This run uses the IHP SG13G2 PDK with a modified .lib file. The gates' delay, capacitance and power values were changed, so the results differ from those of the original IHP SG13G2. The other PDK files (.lef, .gds, wire RC) are unchanged.

==> src/rtl/ws2812b_pkg.sv <==
// WS2812B timing at 27 MHz, shared by the transmitter and the receiver.
// Holds bit/reset timings, receiver decode thresholds and the receiver state encoding.
package ws2812b_pkg;

  // Transmit-side bit timings in 27 MHz cycles
  localparam int T0H = 9;
  localparam int T0L = 22;
  localparam int T1H = 19;
  localparam int T1L = 16;
  localparam int RES = 1080;

  // Receiver decode thresholds in 27 MHz cycles
  localparam int T_BIT_THRESH = 14;
  localparam int T_HIGH_MIN   = 4;
  localparam int T_HIGH_MAX   = 40;
  localparam int RES_DET      = 1080;
  localparam int CNT_W        = 11;

  localparam int PIXEL_BITS = 24;

  typedef enum logic [1:0] {
    WAIT_RESET = 2'd0,
    IDLE       = 2'd1,
    HIGH       = 2'd2,
    LOW        = 2'd3
  } rx_state_t;

  function automatic int bit_high_cycles(input logic b);
    return b ? T1H : T0H;
  endfunction

  function automatic int bit_low_cycles(input logic b);
    return b ? T1L : T0L;
  endfunction

endpackage

==> src/rtl/ws2812b_rx_sync.sv <==
// Brings the asynchronous line into clk with two flops and flags its edges.
// din_s lags din by 2 cycles; rise/fall are combinational from din_s and its 1-cycle delay.
module ws2812b_rx_sync (
  input  logic clk,
  input  logic rst_n,
  input  logic din,
  output logic din_s,
  output logic rise,
  output logic fall
);

  logic din_meta;
  logic din_d;

  always_ff @(posedge clk) begin
    if (!rst_n) begin
      din_meta <= 1'b0;
      din_s    <= 1'b0;
      din_d    <= 1'b0;
    end else begin
      din_meta <= din;
      din_s    <= din_meta;
      din_d    <= din_s;
    end
  end

  assign rise = din_s & ~din_d;
  assign fall = ~din_s & din_d;

endmodule

==> src/rtl/ws2812b_rx.sv <==
// WS2812B receiver node: decodes the first 24 bits of a frame into a GRB pixel and forwards the rest.
// Pixel/status pulses appear one cycle after the deciding line edge; din to dout is 3 cycles; no backpressure.
module ws2812b_rx #(
  parameter int T_BIT_THRESH = ws2812b_pkg::T_BIT_THRESH,
  parameter int T_HIGH_MIN   = ws2812b_pkg::T_HIGH_MIN,
  parameter int T_HIGH_MAX   = ws2812b_pkg::T_HIGH_MAX,
  parameter int RES_DET      = ws2812b_pkg::RES_DET,
  parameter int CNT_W        = ws2812b_pkg::CNT_W
) (
  input  logic        clk,
  input  logic        rst_n,
  input  logic        din,
  output logic        dout,
  output logic [23:0] pixel_data,
  output logic        pixel_valid,
  output logic        frame_end,
  output logic        err,
  output logic        rx_active
);

  import ws2812b_pkg::*;

  localparam logic [CNT_W-1:0] BIT_THRESH = CNT_W'(T_BIT_THRESH);
  localparam logic [CNT_W-1:0] HIGH_MIN   = CNT_W'(T_HIGH_MIN);
  localparam logic [CNT_W-1:0] HIGH_MAX   = CNT_W'(T_HIGH_MAX);
  localparam logic [CNT_W-1:0] LOW_END    = CNT_W'(RES_DET - 1);
  localparam logic [CNT_W-1:0] CNT_ONE    = CNT_W'(1);
  localparam logic [4:0]       PIX_BITS   = 5'(PIXEL_BITS);
  localparam logic [4:0]       LAST_BIT   = 5'(PIXEL_BITS - 1);

  logic din_s;
  logic rise;
  logic fall;

  rx_state_t        state;
  logic [CNT_W-1:0] hi_cnt;
  logic [CNT_W-1:0] lo_cnt;
  logic [4:0]       bit_cnt;
  logic [22:0]      shreg;
  logic             fwd;
  logic             rx_bit;

  ws2812b_rx_sync u_sync (
    .clk   (clk),
    .rst_n (rst_n),
    .din   (din),
    .din_s (din_s),
    .rise  (rise),
    .fall  (fall)
  );

  assign rx_bit = (hi_cnt >= BIT_THRESH);

  always_ff @(posedge clk) begin
    if (!rst_n) begin
      state       <= WAIT_RESET;
      hi_cnt      <= '0;
      lo_cnt      <= '0;
      bit_cnt     <= '0;
      shreg       <= '0;
      fwd         <= 1'b0;
      dout        <= 1'b0;
      pixel_data  <= '0;
      pixel_valid <= 1'b0;
      frame_end   <= 1'b0;
      err         <= 1'b0;
      rx_active   <= 1'b0;
    end else begin
      pixel_valid <= 1'b0;
      frame_end   <= 1'b0;
      err         <= 1'b0;
      dout        <= fwd & din_s;

      case (state)
        // Wait out a full reset gap so decoding never starts inside a frame
        WAIT_RESET: begin
          if (din_s) begin
            lo_cnt <= '0;
          end else if (lo_cnt >= LOW_END) begin
            state <= IDLE;
          end else begin
            lo_cnt <= lo_cnt + 1'b1;
          end
        end

        IDLE: begin
          if (rise) begin
            state     <= HIGH;
            hi_cnt    <= CNT_ONE;
            rx_active <= 1'b1;
          end
        end

        HIGH: begin
          if (hi_cnt >= HIGH_MAX) begin
            err       <= 1'b1;
            rx_active <= 1'b0;
            fwd       <= 1'b0;
            bit_cnt   <= '0;
            lo_cnt    <= '0;
            state     <= WAIT_RESET;
          end else if (fall) begin
            if (hi_cnt < HIGH_MIN) begin
              err <= 1'b1;
            end else if (bit_cnt < PIX_BITS) begin
              shreg   <= {shreg[21:0], rx_bit};
              bit_cnt <= bit_cnt + 1'b1;
              if (bit_cnt == LAST_BIT) begin
                pixel_data  <= {shreg, rx_bit};
                pixel_valid <= 1'b1;
                fwd         <= 1'b1;
              end
            end
            lo_cnt <= CNT_ONE;
            state  <= LOW;
          end else begin
            hi_cnt <= hi_cnt + 1'b1;
          end
        end

        LOW: begin
          if (rise) begin
            state  <= HIGH;
            hi_cnt <= CNT_ONE;
          end else if (lo_cnt >= LOW_END) begin
            frame_end <= 1'b1;
            rx_active <= 1'b0;
            fwd       <= 1'b0;
            // A frame cut short before a full pixel is a protocol error
            if (bit_cnt != '0 && bit_cnt < PIX_BITS) begin
              err <= 1'b1;
            end
            bit_cnt <= '0;
            state   <= IDLE;
          end else begin
            lo_cnt <= lo_cnt + 1'b1;
          end
        end

        default: begin
          state <= WAIT_RESET;
        end
      endcase
    end
  end

endmodule

==> config.mk <==
export PLATFORM = ihp-sg13g2
export DESIGN_NAME = ws2812b_rx
export DESIGN_NICKNAME = d
export VERILOG_FILES = /design/src/rtl/ws2812b_pkg.sv /design/src/rtl/ws2812b_rx_sync.sv /design/src/rtl/ws2812b_rx.sv
export SDC_FILE = /design/constraint.sdc
export NUM_CORES = 1
export LEC_CHECK = 0
export ABC_AREA = 1
export BUFFER_PORTS_ARGS = -buffer_cell sg13g2_buf_4
export CORE_MARGIN = 18
export CORE_UTILIZATION = 55
export DETAILED_ROUTE_END_ITERATION = 10
export GPL_TIMING_DRIVEN = 1
export LIB_FILES = /design/modified/sg13g2_stdcell_typ_1p20V_25C.lib
export PLACE_DENSITY = 0.77
export SETUP_SLACK_MARGIN = 0.05
export SLEW_MARGIN = 20
export SYNTH_ARGS = -nofsm -noshare
export SYNTH_HDL_FRONTEND = slang
export SYNTH_SLANG_ARGS = --single-unit
==> constraint.sdc <==
create_clock -name clk -period 1 [get_ports clk]
set_input_delay 0.15 -clock clk [delete_from_list [all_inputs] [get_ports clk]]
set_output_delay 0.15 -clock clk [all_outputs]
set_load 0.005 [all_outputs]
==> ihp-sg13g2_excerpts/config.mk <==
# Excerpt of ihp-sg13g2/config.mk
# A value set with ?= is a default, which the design's own settings replace.
export DONT_USE_CELLS += \
sg13g2_lgcp_1 \
sg13g2_sighold \
sg13g2_slgcp_1 \
sg13g2_dfrbp_2
export IO_PLACER_V ?= Metal2
export IO_PLACER_H ?= Metal3
export CORE_MARGIN ?= 17.5
export PLACE_DENSITY ?= 0.65
export MIN_ROUTING_LAYER    ?= Metal2
export MAX_ROUTING_LAYER    ?= Metal5
==> ihp-sg13g2_excerpts/tech.lef <==
# Excerpt of ihp-sg13g2/lef/sg13g2_tech.lef
LAYER Metal1
  TYPE ROUTING ;
  DIRECTION HORIZONTAL ;
  PITCH 0.42 ;
  WIDTH 0.16 ;
END Metal1
LAYER Metal2
  TYPE ROUTING ;
  DIRECTION VERTICAL ;
  PITCH 0.48 ;
  WIDTH 0.20 ;
END Metal2
LAYER Metal3
  TYPE ROUTING ;
  DIRECTION HORIZONTAL ;
  PITCH 0.42 ;
  WIDTH 0.20 ;
END Metal3
LAYER Metal4
  TYPE ROUTING ;
  DIRECTION VERTICAL ;
  PITCH 0.48 ;
  WIDTH 0.20 ;
END Metal4
LAYER Metal5
  TYPE ROUTING ;
  DIRECTION HORIZONTAL ;
  PITCH 0.42 ;
  WIDTH 0.20 ;
END Metal5
# Excerpt of ihp-sg13g2/lef/sg13g2_stdcell.lef
SITE CoreSite
  CLASS CORE ;
  SIZE 0.48 BY 3.78 ;
END CoreSite
==> ihp-sg13g2_excerpts/setRC.tcl <==
# Excerpt of ihp-sg13g2/setRC.tcl
# Resistance in kohm and capacitance in pF, per um of wire. Final timing uses extracted values instead.
set_layer_rc -layer Metal2 -resistance 2.53519E-03 -capacitance 1.69121E-04
set_layer_rc -layer Metal3 -resistance 1.54329E-03 -capacitance 1.82832E-04
set_layer_rc -layer Metal4 -resistance 6.31424E-04 -capacitance 1.66454E-04
set_layer_rc -layer Metal5 -resistance 6.84051E-04 -capacitance 8.57431E-05
set_wire_rc -signal -resistance 2.07259E-03 -capacitance 1.73072E-04
set_wire_rc -clock -resistance 2.48603E-03 -capacitance 1.44812E-04
==> ihp-sg13g2_excerpts/modified/cells.lib <==
/* modified .lib (not the original values) */
/* An excerpt, not the whole library; the values are the modified ones that the flow read. Cells:
   for some kinds of gate, the type with the most total area after synthesis. Some cells of the
   worst setup path after synthesis are included. Delay tables are given for some arcs of that path,
   cut to the rows and columns near its slews and loads. Further tables are examples, with their
   first few index points only. Everything else is left out. */
/* /design/modified/sg13g2_stdcell_typ_1p20V_25C.lib (modified) */
library (sg13g2_stdcell_typ_1p20V_25C) {
  delay_model : table_lookup;
  capacitive_load_unit (1,pf);
  leakage_power_unit : "1pW";
  time_unit : "1ns";
  voltage_unit : "1V";
  input_threshold_pct_fall : 50;
  input_threshold_pct_rise : 50;
  nom_voltage : 1.2;
  output_threshold_pct_fall : 50;
  output_threshold_pct_rise : 50;
  slew_lower_threshold_pct_fall : 20;
  slew_lower_threshold_pct_rise : 20;
  slew_upper_threshold_pct_fall : 80;
  slew_upper_threshold_pct_rise : 80;
  power_lut_template (POWER_7x7ds1) {
    variable_1 : input_transition_time;
    variable_2 : total_output_net_capacitance;
  }
  lu_table_template (TIMING_DELAY_7x7ds1) {
    variable_1 : input_net_transition;
    variable_2 : total_output_net_capacitance;
  }
  power_lut_template (passive_POWER_7x1ds1) {
    variable_1 : input_transition_time;
  }
  cell (sg13g2_a21oi_1) {
    area : 9.072;
    cell_leakage_power : 61.8176;
    pin (Y) {
      direction : "output";
      function : "!((A1*A2)+B1)";
      max_capacitance : 0.3;
      timing () {
        related_pin : "A1";
        timing_sense : negative_unate;
        timing_type : combinational;
        cell_rise (TIMING_DELAY_7x7ds1) {
          index_1 ("0.0186, 0.0966");
          index_2 ("0.001, 0.0234, 0.039");
          values ( \
            "0.0314298, 0.119731, 0.180053", \
            "0.048674, 0.141479, 0.202085" \
          );
        }
      }
      internal_power () {
        related_pin : "B1";
        rise_power (POWER_7x7ds1) {
          index_1 ("0.0186, 0.0966");
          index_2 ("0.001, 0.0234");
          values ( \
            "0.00205045, 0.00245955", \
            "0.0019961, 0.00223201" \
          );
        }
      }
    }
    pin (A1) {
      direction : "input";
      capacitance : 0.00298378;
      rise_capacitance : 0.00295606;
      fall_capacitance : 0.0030115;
    }
    pin (A2) {
      direction : "input";
      capacitance : 0.003019;
      rise_capacitance : 0.00306486;
      fall_capacitance : 0.00297313;
    }
    pin (B1) {
      direction : "input";
      capacitance : 0.00284951;
      rise_capacitance : 0.00291931;
      fall_capacitance : 0.00277971;
    }
  }
  cell (sg13g2_and2_1) {
    area : 9.072;
    cell_leakage_power : 105.96;
    pin (X) {
      direction : "output";
      function : "(A*B)";
      max_capacitance : 0.3;
      timing () {
        related_pin : "B";
        timing_sense : positive_unate;
        timing_type : combinational;
        cell_rise (TIMING_DELAY_7x7ds1) {
          index_1 ("0.0186, 0.0966");
          index_2 ("0.001, 0.0234");
          values ( \
            "0.0403927, 0.079633", \
            "0.0580157, 0.097706" \
          );
        }
      }
    }
    pin (A) {
      direction : "input";
      capacitance : 0.00358501;
      rise_capacitance : 0.00358756;
      fall_capacitance : 0.00358244;
    }
    pin (B) {
      direction : "input";
      capacitance : 0.00357593;
      rise_capacitance : 0.00365119;
      fall_capacitance : 0.00350066;
    }
  }
  cell (sg13g2_buf_2) {
    area : 9.072;
    cell_leakage_power : 119.82;
    pin (X) {
      direction : "output";
      function : "A";
      max_capacitance : 0.6;
      timing () {
        related_pin : "A";
        timing_sense : positive_unate;
        timing_type : combinational;
        cell_rise (TIMING_DELAY_7x7ds1) {
          index_1 ("0.0186, 0.0966");
          index_2 ("0.001, 0.0468");
          values ( \
            "0.0308376, 0.0694111", \
            "0.0514296, 0.0905977" \
          );
        }
      }
    }
    pin (A) {
      direction : "input";
      capacitance : 0.00332646;
      rise_capacitance : 0.00338201;
      fall_capacitance : 0.00327091;
    }
  }
  cell (sg13g2_dfrbpq_1) {
    area : 48.9888;
    cell_leakage_power : 255.258;
    pin (Q) {
      direction : "output";
      function : "IQ";
      max_capacitance : 0.3;
      timing () {
        related_pin : "CLK";
        timing_sense : non_unate;
        timing_type : rising_edge;
        cell_rise (TIMING_DELAY_7x7ds1) {
          index_1 ("0.0186, 0.0966, 0.174");
          index_2 ("0.001, 0.0234");
          values ( \
            "0.0890978, 0.126287", \
            "0.110513, 0.14803", \
            "0.125145, 0.162593" \
          );
        }
      }
    }
    pin (CLK) {
      direction : "input";
      capacitance : 0.0034621;
      rise_capacitance : 0.00371169;
      fall_capacitance : 0.00317091;
      internal_power () {
        rise_power (passive_POWER_7x1ds1) {
          index_1 ("0.0186, 0.0966");
          values ( \
            "0.00740136, 0.00714254" \
          );
        }
      }
    }
    pin (D) {
      direction : "input";
      capacitance : 0.00177452;
      rise_capacitance : 0.00176191;
      fall_capacitance : 0.00178715;
    }
    pin (RESET_B) {
      direction : "input";
      capacitance : 0.00635832;
      rise_capacitance : 0.00637074;
      fall_capacitance : 0.00634798;
    }
    ff (IQ,IQN) {
      clear : "RESET_B'";
      clocked_on : "CLK";
      next_state : "D";
    }
  }
  cell (sg13g2_inv_1) {
    area : 5.4432;
    cell_leakage_power : 47.2524;
    pin (Y) {
      direction : "output";
      function : "!(A)";
      max_capacitance : 0.3;
      internal_power () {
        related_pin : "A";
        rise_power (POWER_7x7ds1) {
          index_1 ("0.0186, 0.0966");
          index_2 ("0.001, 0.0234");
          values ( \
            "0.0013058, 0.00167918", \
            "0.00130541, 0.00147133" \
          );
        }
      }
    }
    pin (A) {
      direction : "input";
      capacitance : 0.00301082;
      rise_capacitance : 0.00306516;
      fall_capacitance : 0.0029565;
    }
  }
  cell (sg13g2_inv_2) {
    area : 7.2576;
    pin (Y) {
      direction : "output";
      function : "!(A)";
      max_capacitance : 0.6;
      timing () {
        related_pin : "A";
        timing_sense : negative_unate;
        timing_type : combinational;
        cell_fall (TIMING_DELAY_7x7ds1) {
          index_1 ("0.0186, 0.0966, 0.174");
          index_2 ("0.001, 0.0468");
          values ( \
            "0.0160916, 0.0666502", \
            "0.0318228, 0.109042", \
            "0.0399548, 0.140607" \
          );
        }
      }
    }
    pin (A) {
      direction : "input";
      capacitance : 0.00595862;
      rise_capacitance : 0.00606522;
      fall_capacitance : 0.00585202;
    }
  }
  cell (sg13g2_nand2_1) {
    area : 7.2576;
    cell_leakage_power : 37.373;
    pin (Y) {
      direction : "output";
      function : "!(A*B)";
      max_capacitance : 0.3;
      timing () {
        related_pin : "A";
        timing_sense : negative_unate;
        timing_type : combinational;
        cell_rise (TIMING_DELAY_7x7ds1) {
          index_1 ("0.0186, 0.0966, 0.174");
          index_2 ("0.001, 0.0234, 0.039");
          values ( \
            "0.0231724, 0.0885975, 0.132698", \
            "0.0445797, 0.132103, 0.177777", \
            "0.0552629, 0.166574, 0.217703" \
          );
        }
      }
    }
    pin (A) {
      direction : "input";
      capacitance : 0.00360741;
      rise_capacitance : 0.00365955;
      fall_capacitance : 0.00355528;
    }
    pin (B) {
      direction : "input";
      capacitance : 0.00372265;
      rise_capacitance : 0.00387004;
      fall_capacitance : 0.00357525;
    }
  }
  cell (sg13g2_nor2_1) {
    area : 7.2576;
    cell_leakage_power : 50.5833;
    pin (Y) {
      direction : "output";
      function : "!(A+B)";
      max_capacitance : 0.3;
    }
    pin (A) {
      direction : "input";
      capacitance : 0.00370963;
      rise_capacitance : 0.00367486;
      fall_capacitance : 0.0037444;
    }
    pin (B) {
      direction : "input";
      capacitance : 0.00356125;
      rise_capacitance : 0.00365118;
      fall_capacitance : 0.00347131;
    }
  }
  cell (sg13g2_nor2_2) {
    area : 10.8864;
    pin (Y) {
      direction : "output";
      function : "!(A+B)";
      max_capacitance : 0.3;
      timing () {
        related_pin : "B";
        timing_sense : negative_unate;
        timing_type : combinational;
        cell_rise (TIMING_DELAY_7x7ds1) {
          index_1 ("0.0186, 0.0966, 0.174");
          index_2 ("0.001, 0.0234");
          values ( \
            "0.0264018, 0.0844196", \
            "0.0438472, 0.113256", \
            "0.0528241, 0.137371" \
          );
        }
      }
    }
    pin (A) {
      direction : "input";
      capacitance : 0.00708005;
      rise_capacitance : 0.00702427;
      fall_capacitance : 0.00713583;
    }
    pin (B) {
      direction : "input";
      capacitance : 0.00683727;
      rise_capacitance : 0.00701637;
      fall_capacitance : 0.00665816;
    }
  }
  cell (sg13g2_nor3_2) {
    area : 16.3296;
    pin (Y) {
      direction : "output";
      function : "!(A+B+C)";
      max_capacitance : 0.6;
      timing () {
        related_pin : "C";
        timing_sense : negative_unate;
        timing_type : combinational;
        cell_fall (TIMING_DELAY_7x7ds1) {
          index_1 ("0.0186, 0.0966, 0.174");
          index_2 ("0.001, 0.0468");
          values ( \
            "0.0186284, 0.063783", \
            "0.0368819, 0.103242", \
            "0.046232, 0.132767" \
          );
        }
      }
    }
    pin (A) {
      direction : "input";
      capacitance : 0.00702682;
      rise_capacitance : 0.00694657;
      fall_capacitance : 0.00710707;
    }
    pin (B) {
      direction : "input";
      capacitance : 0.0070172;
      rise_capacitance : 0.00701518;
      fall_capacitance : 0.0070192;
    }
    pin (C) {
      direction : "input";
      capacitance : 0.00679766;
      rise_capacitance : 0.00700664;
      fall_capacitance : 0.00658866;
    }
  }
  cell (sg13g2_o21ai_1) {
    area : 9.072;
    cell_leakage_power : 88.648;
    pin (Y) {
      direction : "output";
      function : "!((A1+A2)*B1)";
      max_capacitance : 0.3;
      timing () {
        related_pin : "A1";
        timing_sense : negative_unate;
        timing_type : combinational;
        cell_rise (TIMING_DELAY_7x7ds1) {
          index_1 ("0.0186, 0.0966, 0.174");
          index_2 ("0.001, 0.0234, 0.039");
          values ( \
            "0.0641678, 0.214682, 0.317745", \
            "0.0915344, 0.245791, 0.349125", \
            "0.109329, 0.272414, 0.376127" \
          );
        }
      }
    }
    pin (A1) {
      direction : "input";
      capacitance : 0.00401214;
      rise_capacitance : 0.00412237;
      fall_capacitance : 0.00390191;
    }
    pin (A2) {
      direction : "input";
      capacitance : 0.00397531;
      rise_capacitance : 0.00419777;
      fall_capacitance : 0.00375286;
    }
    pin (B1) {
      direction : "input";
      capacitance : 0.00381946;
      rise_capacitance : 0.00392655;
      fall_capacitance : 0.00371237;
    }
  }
  cell (sg13g2_or2_1) {
    area : 9.072;
    cell_leakage_power : 56.2985;
    pin (X) {
      direction : "output";
      function : "(A+B)";
      max_capacitance : 0.3;
      timing () {
        related_pin : "A";
        timing_sense : positive_unate;
        timing_type : combinational;
        cell_rise (TIMING_DELAY_7x7ds1) {
          index_1 ("0.0186, 0.0966, 0.174");
          index_2 ("0.001, 0.0234");
          values ( \
            "0.037202, 0.0807451", \
            "0.0617301, 0.105618", \
            "0.077548, 0.12201" \
          );
        }
      }
    }
    pin (A) {
      direction : "input";
      capacitance : 0.0033575;
      rise_capacitance : 0.00334465;
      fall_capacitance : 0.00337034;
    }
    pin (B) {
      direction : "input";
      capacitance : 0.00312408;
      rise_capacitance : 0.00319459;
      fall_capacitance : 0.00305357;
    }
  }
  cell (sg13g2_tiehi) {
    area : 7.2576;
    cell_leakage_power : 35.4203;
    pin (L_HI) {
      direction : "output";
      function : "1";
    }
  }
  cell (sg13g2_xnor2_1) {
    area : 14.5152;
    cell_leakage_power : 79.8545;
    pin (Y) {
      direction : "output";
      function : "!(A^B)";
      max_capacitance : 0.3;
      timing () {
        related_pin : "A";
        timing_sense : non_unate;
        timing_type : combinational;
        cell_rise (TIMING_DELAY_7x7ds1) {
          index_1 ("0.0186, 0.0966, 0.174");
          index_2 ("0.001, 0.0234, 0.039");
          values ( \
            "0.0348135, 0.119306, 0.176862", \
            "0.0524402, 0.139893, 0.197683", \
            "0.0633902, 0.157675, 0.215964" \
          );
        }
      }
    }
    pin (A) {
      direction : "input";
      capacitance : 0.00567801;
      rise_capacitance : 0.00571153;
      fall_capacitance : 0.00564449;
    }
    pin (B) {
      direction : "input";
      capacitance : 0.00513919;
      rise_capacitance : 0.00516071;
      fall_capacitance : 0.00511768;
    }
  }
}
# results with the modified .lib
Word level (Yosys, flattened, before mapping)

Cells that the tools add are included.

Multipliers: 0
Divide/modulo/power cells: 0
Add/subtract/negate cells: 3
Equality and inequality tests: 16
$lt $le $gt $ge: 5
Shifts and indexed selects: 0
Multiplexer cells: 44
Bitwise logic cells: 12
Reduce and logical (&&, ||, !) cells: 18

Operators by type and width:

| operator                                                                      | number |
|---|---|
| 11-bit 2-to-1 mux                                                             | 8 |
| 11-bit one-hot mux with 3 select lines                                        | 1 |
| 5-bit 2-to-1 mux                                                              | 6 |
| 11-bit by 1-bit adder with 11-bit output, second input constant               | 2 |
| 11-bit one-hot mux with 2 select lines                                        | 1 |
| 1-bit 2-to-1 mux                                                              | 17 |
| 2-bit inequality test, second input constant                                  | 7 |
| 2-bit 2-to-1 mux                                                              | 6 |
| 3-bit inequality test, second input constant                                  | 4 |
| 6-bit AND reduction                                                           | 2 |
| 11-bit >= comparator, second input constant                                   | 1 |
| 11-bit by 4-bit >= comparator with 1-bit output, second input constant        | 1 |
| 11-bit by 6-bit >= comparator with 1-bit output, second input constant        | 1 |
| 11-bit by 3-bit less-than comparator with 1-bit output, second input constant | 1 |
| 5-bit one-hot mux with 2 select lines                                         | 1 |
| 5-bit AND reduction                                                           | 2 |
| 1-bit inverter                                                                | 9 |
| 2-bit one-hot mux with 4 select lines                                         | 1 |
| 7-bit AND reduction                                                           | 1 |
| 3-bit AND reduction                                                           | 2 |
| 3-bit nonzero test                                                            | 2 |
| 6-bit OR reduction                                                            | 1 |
| 5-bit by 1-bit adder with 5-bit output, second input constant                 | 1 |
| 5-bit == test, second input constant                                          | 1 |
| 14 further kinds                                                              | 19 |

Memory bits (writable): 0
Bits in registers: 85
Input port bits: 3
Memories kept: 0
Bits in read-only memories: 0
Output and inout bits: 29
Latch bits: 0
Logic and storage cells: 113

Depth between registers and ports, before layout

Depth in word-level cells: 7
Depth in mapped cells: 12

Hierarchy

Synthesis repeated with hierarchy kept, for this count alone.

Cells, all modules: 474
Area, all modules: 7488.0 um^2

Modules (own cells, without submodules):

| module          | cells an instance | sequential area each (um^2) | area each (um^2) | times used |
|---|---|---|---|---|
| ws2812b_rx      | 463               | 4017.1                      | 7263.0           | 1 |
| ws2812b_rx_sync | 11                | 147.0                       | 225.0            | 1 |

Worst setup path after synthesis

Ideal clock, no wire load.

Path kind: register to register
From: reg state[1]
To: reg pixel_data[3]
Slack: 0.237 ns
Cell stages (with the launch flop): 13
Library setup time: 0.071 ns
Required time: 0.929 ns
Arrival: 0.692 ns
Cells stage by stage: dfrbpq_1 > inv_4 > nor2_2 > inv_2 > nor2_2 > and2_1 > and2_1 > buf_2 > and2_2 > inv_4 > buf_8 > nor2_2 > nor3_2

Cells in the longest elaborated chain, start to end: 2

RTL lines:

| item                          | line              | source |
|---|---|---|
| start: declaration            | ws2812b_rx.sv:35  | `rx_state_t state;` |
| start signal: assignment      | ws2812b_rx.sv:56  | `state <= WAIT_RESET;` |
| start signal: assignment      | ws2812b_rx.sv:80  | `state <= IDLE;` |
| start signal: assignment      | ws2812b_rx.sv:88  | `state <= HIGH;` |
| 2-bit == test                 | ws2812b_rx.sv:74  | `case (state)` |
| 6-bit AND reduction (no line) | -                 |  |
| end signal: assignment        | ws2812b_rx.sv:109 | `pixel_data <= {shreg, rx_bit};` |
| end: declaration              | ws2812b_rx.sv:14  | `output logic [23:0] pixel_data,` |

Every way passes these cells.
A chain may end at the register's enable or synchronous reset.

Worst setup path after layout

From: reg state[1]
To: reg hi_cnt[4]

Cells in the longest elaborated chain, start to end: 4
Elaborated cells between the ends (all ways): 10

RTL lines:

| item                                                                                             | line              | source |
|---|---|---|
| 2-bit by 1-bit == test with 1-bit output or 2-bit == test (tied branches)                        | ws2812b_rx.sv:74  |  |
| 2-bit OR reduction (no line)                                                                     | -                 |  |
| 2-bit by 1-bit inequality test with 1-bit output (no line) or 2-bit nonzero test (tied branches) | -                 |  |
| 4-bit AND reduction (no line)                                                                    | -                 |  |
| end signal: assignment                                                                           | ws2812b_rx.sv:117 | `hi_cnt <= hi_cnt + 1'b1;` |
| end: declaration                                                                                 | ws2812b_rx.sv:36  | `logic [CNT_W-1:0] hi_cnt;` |

Several ways; a longest one is shown, not always the timed one.

Use of the excerpt's cells after synthesis

Instances and area:

| cell                          | number | area of all instances (um^2) |
|---|---|---|
| dfrbpq_1                      | 85     | 4164.0 |
| a21oi_1                       | 75     | 680.4 |
| inv_1                         | 96     | 522.5 |
| nor2_1                        | 55     | 399.2 |
| and2_1                        | 28     | 254.0 |
| nor3_2                        | 10     | 163.3 |
| nor2_2                        | 13     | 141.5 |
| nand2_1                       | 17     | 123.4 |
| o21ai_1                       | 8      | 72.6 |
| buf_2                         | 7      | 63.5 |
| xnor2_1                       | 4      | 58.1 |
| inv_2                         | 4      | 29.0 |
| or2_1                         | 1      | 9.1 |
| tiehi                         | 1      | 7.3 |
| types not in the excerpt (17) | 81     | 901.2 |
| total                         | 485    | 7589.1 |

Slew, load and delay along the worst setup path after synthesis

Ideal clock, no wire load.

Path kind: register to register
Launch clock arrival: 0.0000 ns

Arc by arc:

| cell     | timing arc | edge in and out | input slew (ns) | fanout | load capacitance (pF) | arc delay (ns) | output arrival (ns) |
|---|---|---|---|---|---|---|---|
| dfrbpq_1 | CLK->Q     | rise->rise      | 0.0000          | 3      | 0.0187                | 0.1134         | 0.1134 |
| inv_4    | A->Y       | rise->fall      | 0.0486          | 6      | 0.0234                | 0.0359         | 0.1492 |
| nor2_2   | B->Y       | fall->rise      | 0.0268          | 5      | 0.0196                | 0.0773         | 0.2266 |
| inv_2    | A->Y       | rise->fall      | 0.0836          | 2      | 0.0104                | 0.0441         | 0.2707 |
| nor2_2   | B->Y       | fall->rise      | 0.0307          | 2      | 0.0067                | 0.0443         | 0.3150 |
| and2_1   | B->X       | rise->rise      | 0.0430          | 2      | 0.0066                | 0.0557         | 0.3708 |
| and2_1   | B->X       | rise->rise      | 0.0233          | 1      | 0.0034                | 0.0456         | 0.4164 |
| buf_2    | A->X       | rise->rise      | 0.0169          | 6      | 0.0228                | 0.0487         | 0.4651 |
| and2_2   | A->X       | rise->rise      | 0.0315          | 3      | 0.0267                | 0.0752         | 0.5402 |
| inv_4    | A->Y       | rise->fall      | 0.0414          | 6      | 0.0291                | 0.0376         | 0.5778 |
| buf_8    | A->X       | fall->fall      | 0.0296          | 10     | 0.0520                | 0.0475         | 0.6253 |
| nor2_2   | B->Y       | fall->rise      | 0.0193          | 1      | 0.0070                | 0.0422         | 0.6675 |
| nor3_2   | C->Y       | rise->fall      | 0.0403          | 1      | 0.0018                | 0.0246         | 0.6920 |

Arrival: 0.6920 ns
Required time: 0.9294 ns
Slack: 0.2374 ns

# results with the modified .lib
==> flow_summary.html <==
<table>
<tr><th>Metric</th><th>Value</th></tr>
<tr><th colspan="2">Outcome</th></tr>
<tr><td>Outcome</td><td>complete, but fails checks</td></tr>
<tr><td>Failing checks</td><td>max-fanout violations</td></tr>
<tr><th colspan="2">Power and ir drop</th></tr>
<tr><td>Comb power frac</td><td>10.1%</td></tr>
<tr><td>Pwr/cell area</td><td>646 mW/mm^2</td></tr>
<tr><td>Fraction of power spent switching nets</td><td>25.2%</td></tr>
<tr><td>Leakage power summed over all cells</td><td>0.180 uW</td></tr>
<tr><td>Clk pwr share</td><td>35.6%</td></tr>
<tr><td>Cell internal power dissipation</td><td>4460 uW</td></tr>
<tr><td>Maximum vdd ir drop</td><td>6620 uV</td></tr>
<tr><td>Relative contribution of sequential cells to total power</td><td>54.2%</td></tr>
<tr><td>Switching power</td><td>1500 uW</td></tr>
<tr><th colspan="2">Timing</th></tr>
<tr><td>Unrepaired setup endpoints after global routing</td><td>no</td></tr>
<tr><td># setup viols final</td><td>0</td></tr>
<tr><td>Tightest Pin Transition</td><td>0.155 ns</td></tr>
<tr><td>Max-Slew Margin vs Limit</td><td>93.8%</td></tr>
<tr><td>Min Hold Slack</td><td>0.0508 ns</td></tr>
<tr><td>Clock skew after layout</td><td>0.00915 ns</td></tr>
<tr><td>Count of pins over their slew limit</td><td>0</td></tr>
<tr><td>Setup tns final</td><td>0 ns</td></tr>
<tr><td>Final hold violation count</td><td>0</td></tr>
<tr><td>Post-route fraction of the period consumed by the critical path</td><td>88.0%</td></tr>
<tr><td>Max-fanout violation count</td><td>1</td></tr>
<tr><td>Post-layout worst setup margin</td><td>0.120 ns</td></tr>
<tr><td>Maximum clock rate</td><td>1140 MHz</td></tr>
<tr><td>Period minus WS final</td><td>0.880 ns</td></tr>
<tr><th colspan="2">Clock tree</th></tr>
<tr><td>Maximum level of the CTS H-tree</td><td>4</td></tr>
<tr><td>CTS root buf</td><td>buf_4</td></tr>
<tr><td>Hold buffers post-CTS</td><td>0</td></tr>
<tr><td>Later-pin clock latency in the skew report</td><td>0.19 ns</td></tr>
<tr><td>TritonCTS clock tree</td><td>done</td></tr>
<tr><td>Num Clock Sinks</td><td>85</td></tr>
<tr><td>Bufs on Longest Clock Path</td><td>2</td></tr>
<tr><td>Cts bufs inserted</td><td>17</td></tr>
<tr><td>Clk slew on worst S/H paths</td><td>0.02 ns</td></tr>
<tr><th colspan="2">Worst setup path</th></tr>
<tr><td>Req. time, crit path</td><td>1.11 ns</td></tr>
<tr><td>CP top delay family</td><td>simple AND/OR/NAND/NOR gates</td></tr>
<tr><td>Depth of the most critical reg-to-reg path</td><td>9</td></tr>
<tr><td>Type of the worst setup path</td><td>flop to flop</td></tr>
<tr><td>Critical Path Sink Type</td><td>flop</td></tr>
<tr><td>Critical path cell sequence</td><td>inv_4, nor2_2, and3_2, a21oi_2, buf_1, buf_1, nor2_2, nor2_1, nor3_1</td></tr>
<tr><td>Maximum single-stage delay on the critical path</td><td>0.12 ns</td></tr>
<tr><td>Slowest cell on the critical path</td><td>dfrbpq_1</td></tr>
<tr><td>Arrival time of data at the critical path endpoint</td><td>0.99 ns</td></tr>
<tr><td>Top fanout value on the critical path</td><td>7</td></tr>
<tr><td>Critical Path Source Type</td><td>flop</td></tr>
<tr><td>Worst reg2reg endpoint</td><td>hi_cnt[4]</td></tr>
<tr><td>Reg-to-reg critical path startpoint</td><td>state[1]</td></tr>
<tr><td>Worst R2R Setup Slack</td><td>0.12 ns</td></tr>
<tr><td>CP bufs+invs</td><td>3</td></tr>
<tr><th colspan="2">Place</th></tr>
<tr><td>Port bufs</td><td>31</td></tr>
<tr><td>RePlAce Congestion</td><td>0.486</td></tr>
<tr><td>HPWL after DPL</td><td>9430 um</td></tr>
<tr><td>Dpl ws</td><td>0.0903 ns</td></tr>
<tr><th colspan="2">Finish</th></tr>
<tr><td>Fraction of the core area covered by cells at the end of the flow</td><td>69.6%</td></tr>
<tr><td>Area growth from synthesis to layout</td><td>21.7%</td></tr>
<tr><td>Count of nets after finishing</td><td>640</td></tr>
<tr><td>Ratio of cells with drive above 1 in the final layout</td><td>16.4%</td></tr>
<tr><td>Antenna Cells</td><td>0</td></tr>
<tr><th colspan="2">Synthesis</th></tr>
<tr><td>Most common cell in the netlist</td><td>inv_1</td></tr>
<tr><td>Largest area contributor in the synthesized netlist</td><td>dfrbpq_1</td></tr>
<tr><td>Combined area of all synthesized cells</td><td>0.00759 mm^2</td></tr>
<tr><td>Post-synth top area share</td><td>54.9%</td></tr>
<tr><td>Distinct cells, synth</td><td>31</td></tr>
<tr><td>Cell types with the highest counts after synthesis</td><td>96 x inv_1, 85 x dfrbpq_1, 75 x a21oi_1, 55 x nor2_1, 28 x and2_1</td></tr>
<tr><td>Sequential share of the synthesized area</td><td>54.9%</td></tr>
<tr><td>Number of warnings reported in the yosys synthesis log</td><td>1</td></tr>
<tr><td>Count of mapped cells out of synthesis</td><td>485</td></tr>
<tr><td>Syn_area_per_cell</td><td>15.6 um^2</td></tr>
<tr><td>Flip-flop and latch count after synthesis</td><td>85</td></tr>
<tr><td>Prevailing post-synth register cell</td><td>dfrbpq_1</td></tr>
<tr><td>Synth top area cells</td><td>dfrbpq_1 55%, a21oi_1 9.0%, inv_1 6.9%</td></tr>
<tr><th colspan="2">Detailed routing</th></tr>
<tr><td>Number of vias in the routed layout</td><td>3,334</td></tr>
<tr><td>Routed wire length</td><td>12,100 um</td></tr>
<tr><td>Final routed wire length divided by cell count</td><td>18.8 um</td></tr>
<tr><td>DRC violations left</td><td>0</td></tr>
<tr><td>Number of optimization iterations in the first detailed-route pass</td><td>4</td></tr>
<tr><td>Number of nets still failing antenna checks after routing</td><td>0</td></tr>
<tr><td>Avg Vias per Cell</td><td>5.16</td></tr>
<tr><td>Starting DRC count in detailed routing</td><td>200</td></tr>
<tr><th colspan="2">Floorplanning</th></tr>
<tr><td>Die height</td><td>153 um</td></tr>
<tr><td>Starting density of the core</td><td>57.1%</td></tr>
<tr><td>Floorplan core area</td><td>0.0133 mm^2</td></tr>
<tr><td>DIE WIDTH</td><td>153 um</td></tr>
<tr><td>Die area</td><td>0.0236 mm^2</td></tr>
<tr><td>Number of rows created at floorplan</td><td>30</td></tr>
<tr><td>Number of placed I/O pins</td><td>32</td></tr>
<tr><td>Well tap count</td><td>0</td></tr>
<tr><th colspan="2">Global route</th></tr>
<tr><td>Global-route wire length before repair</td><td>20,000 um</td></tr>
<tr><td>Largest net degree at the start of global routing</td><td>17</td></tr>
<tr><td>Combined global-route utilization of all metal layers</td><td>7.40%</td></tr>
<tr><td>Initial antenna violation count</td><td>0</td></tr>
<tr><td>Via count of the first global-routing pass</td><td>3,379</td></tr>
<tr><td>GRT Residual Overflow</td><td>0</td></tr>
<tr><th colspan="2">Worst hold path</th></tr>
<tr><td>Class of the most critical hold timing path</td><td>primary input to flop</td></tr>
<tr><td>Hold Path End</td><td>u_sync.din_meta</td></tr>
<tr><td>Number of stages on the worst hold path</td><td>2</td></tr>
<tr><td>Startpoint of the most critical hold path</td><td>din</td></tr>
<tr><th colspan="2">Job</th></tr>
<tr><td>Max cap viols</td><td>0</td></tr>
</table>
## power groups by stage
| stage | sequential (uW) | combinational, uW | clock (uW) |
|---|---|---|---|
| 2_1_floorplan | 3240 | 462 | 0 |
| 3_3_place_gp | 3250 | 568 | 0 |
| 3_5_place_dp | 3250 | 575 | 0 |
| 4_1_cts | 3240 | 579 | 2180 |
| 5_1_grt | 3240 | 683 | 2330 |
| 6_report | 3240 | 605 | 2120 |
## per-stage QoR
stage / std cells / total power, uW / area (um^2)
6_report: 646 / 5970 / 9240
2_1_floorplan: 569 / 3700 / 8200
4_1_cts: 638 / 6000 / 9160
3_3_place_gp: 610 / 3820 / 8670
5_1_grt: 646 / 6250 / 9240
3_5_place_dp: 610 / 3830 / 8670
## registers in the layout, summed over array words and instances (netlist names)
| register | cells |
|---|---|
| fwd | 1 |
| state | 2 |
| hi_cnt | 11 |
| lo_cnt | 11 |
| bit_cnt | 5 |
| u_sync.din_s | 1 |
| dout | 1 |
| u_sync.din_d | 1 |
| err | 1 |
| u_sync.din_meta | 1 |
| frame_end | 1 |
| rx_active | 1 |
| pixel_data | 24 |
| shreg | 23 |
| pixel_valid | 1 |
## how the worst max path moves through the flow
stage | startpoint | endpoint | slack [ns] | cells after the start
3_3_place_gp | u_sync.din_s | pixel_data[17] | 0.11 | 9
5_1_grt | u_sync.din_s | pixel_data[12] | 0.05 | 9
3_5_place_dp | u_sync.din_s | pixel_data[3] | 0.09 | 10
2_1_floorplan | state[1] | pixel_data[3] | 0.24 | 12
4_1_cts | u_sync.din_s | pixel_data[12] | 0.08 | 9
6_report | state[1] | hi_cnt[4] | 0.12 | 9
## cell usage in the layout (no fill, tap or decap), types with 15 or more instances in the layout
cell type  instances
and2_1            27
dfrbpq_1          85
a21oi_1           75
buf_1             31
buf_2             15
nor2_1            54
buf_8             16
inv_1             96
a22oi_1           15
tiehi             85
nand2_1           17
buf_4             32
## cells by family after synthesis
| kind of cell | share of synthesized area [%] |
|---|---|
| AOI/OAI and AO/OA | 13.0 |
| other | 0.0956 |
| buffers and inverters | 10.0 |
| and+or+nand+nor | 21.2 |
| DFF | 54.9 |
| xor gates and xnor gates | 0.765 |
## layout make-up
type,instances,area (um^2)
sequential,85,4160
timing repair buffer,66,711
inverter,103,584
fill,651,4040
clock buffer,28,492
tie,85,617
multi-input combinational,279,2670
## worst register-to-register path: cells and delay by family, from the launching register on
kind                   cells  stage delay [ns]
AO/OA/AOI/OAI              1             0.08
buffers and inverters      3             0.19
AND/OR/NAND/NOR            5             0.42
flip-flops                 1             0.12
## layer usage
layer	global-route usage (%)	vias up	routed length, um
Metal5	0	-	0
Metal4	0	0	549
Metal3	11.0	94	5030
Metal2	19.6	1402	6560
Metal1	-	1838	-
## repair_timing
item                                    in CTS  in global routing
setup buffers                                0                  8
gates resized for setup                      0                  5
endpoints found under the setup margin       0                 38
(Power assumes the default switching activity.)
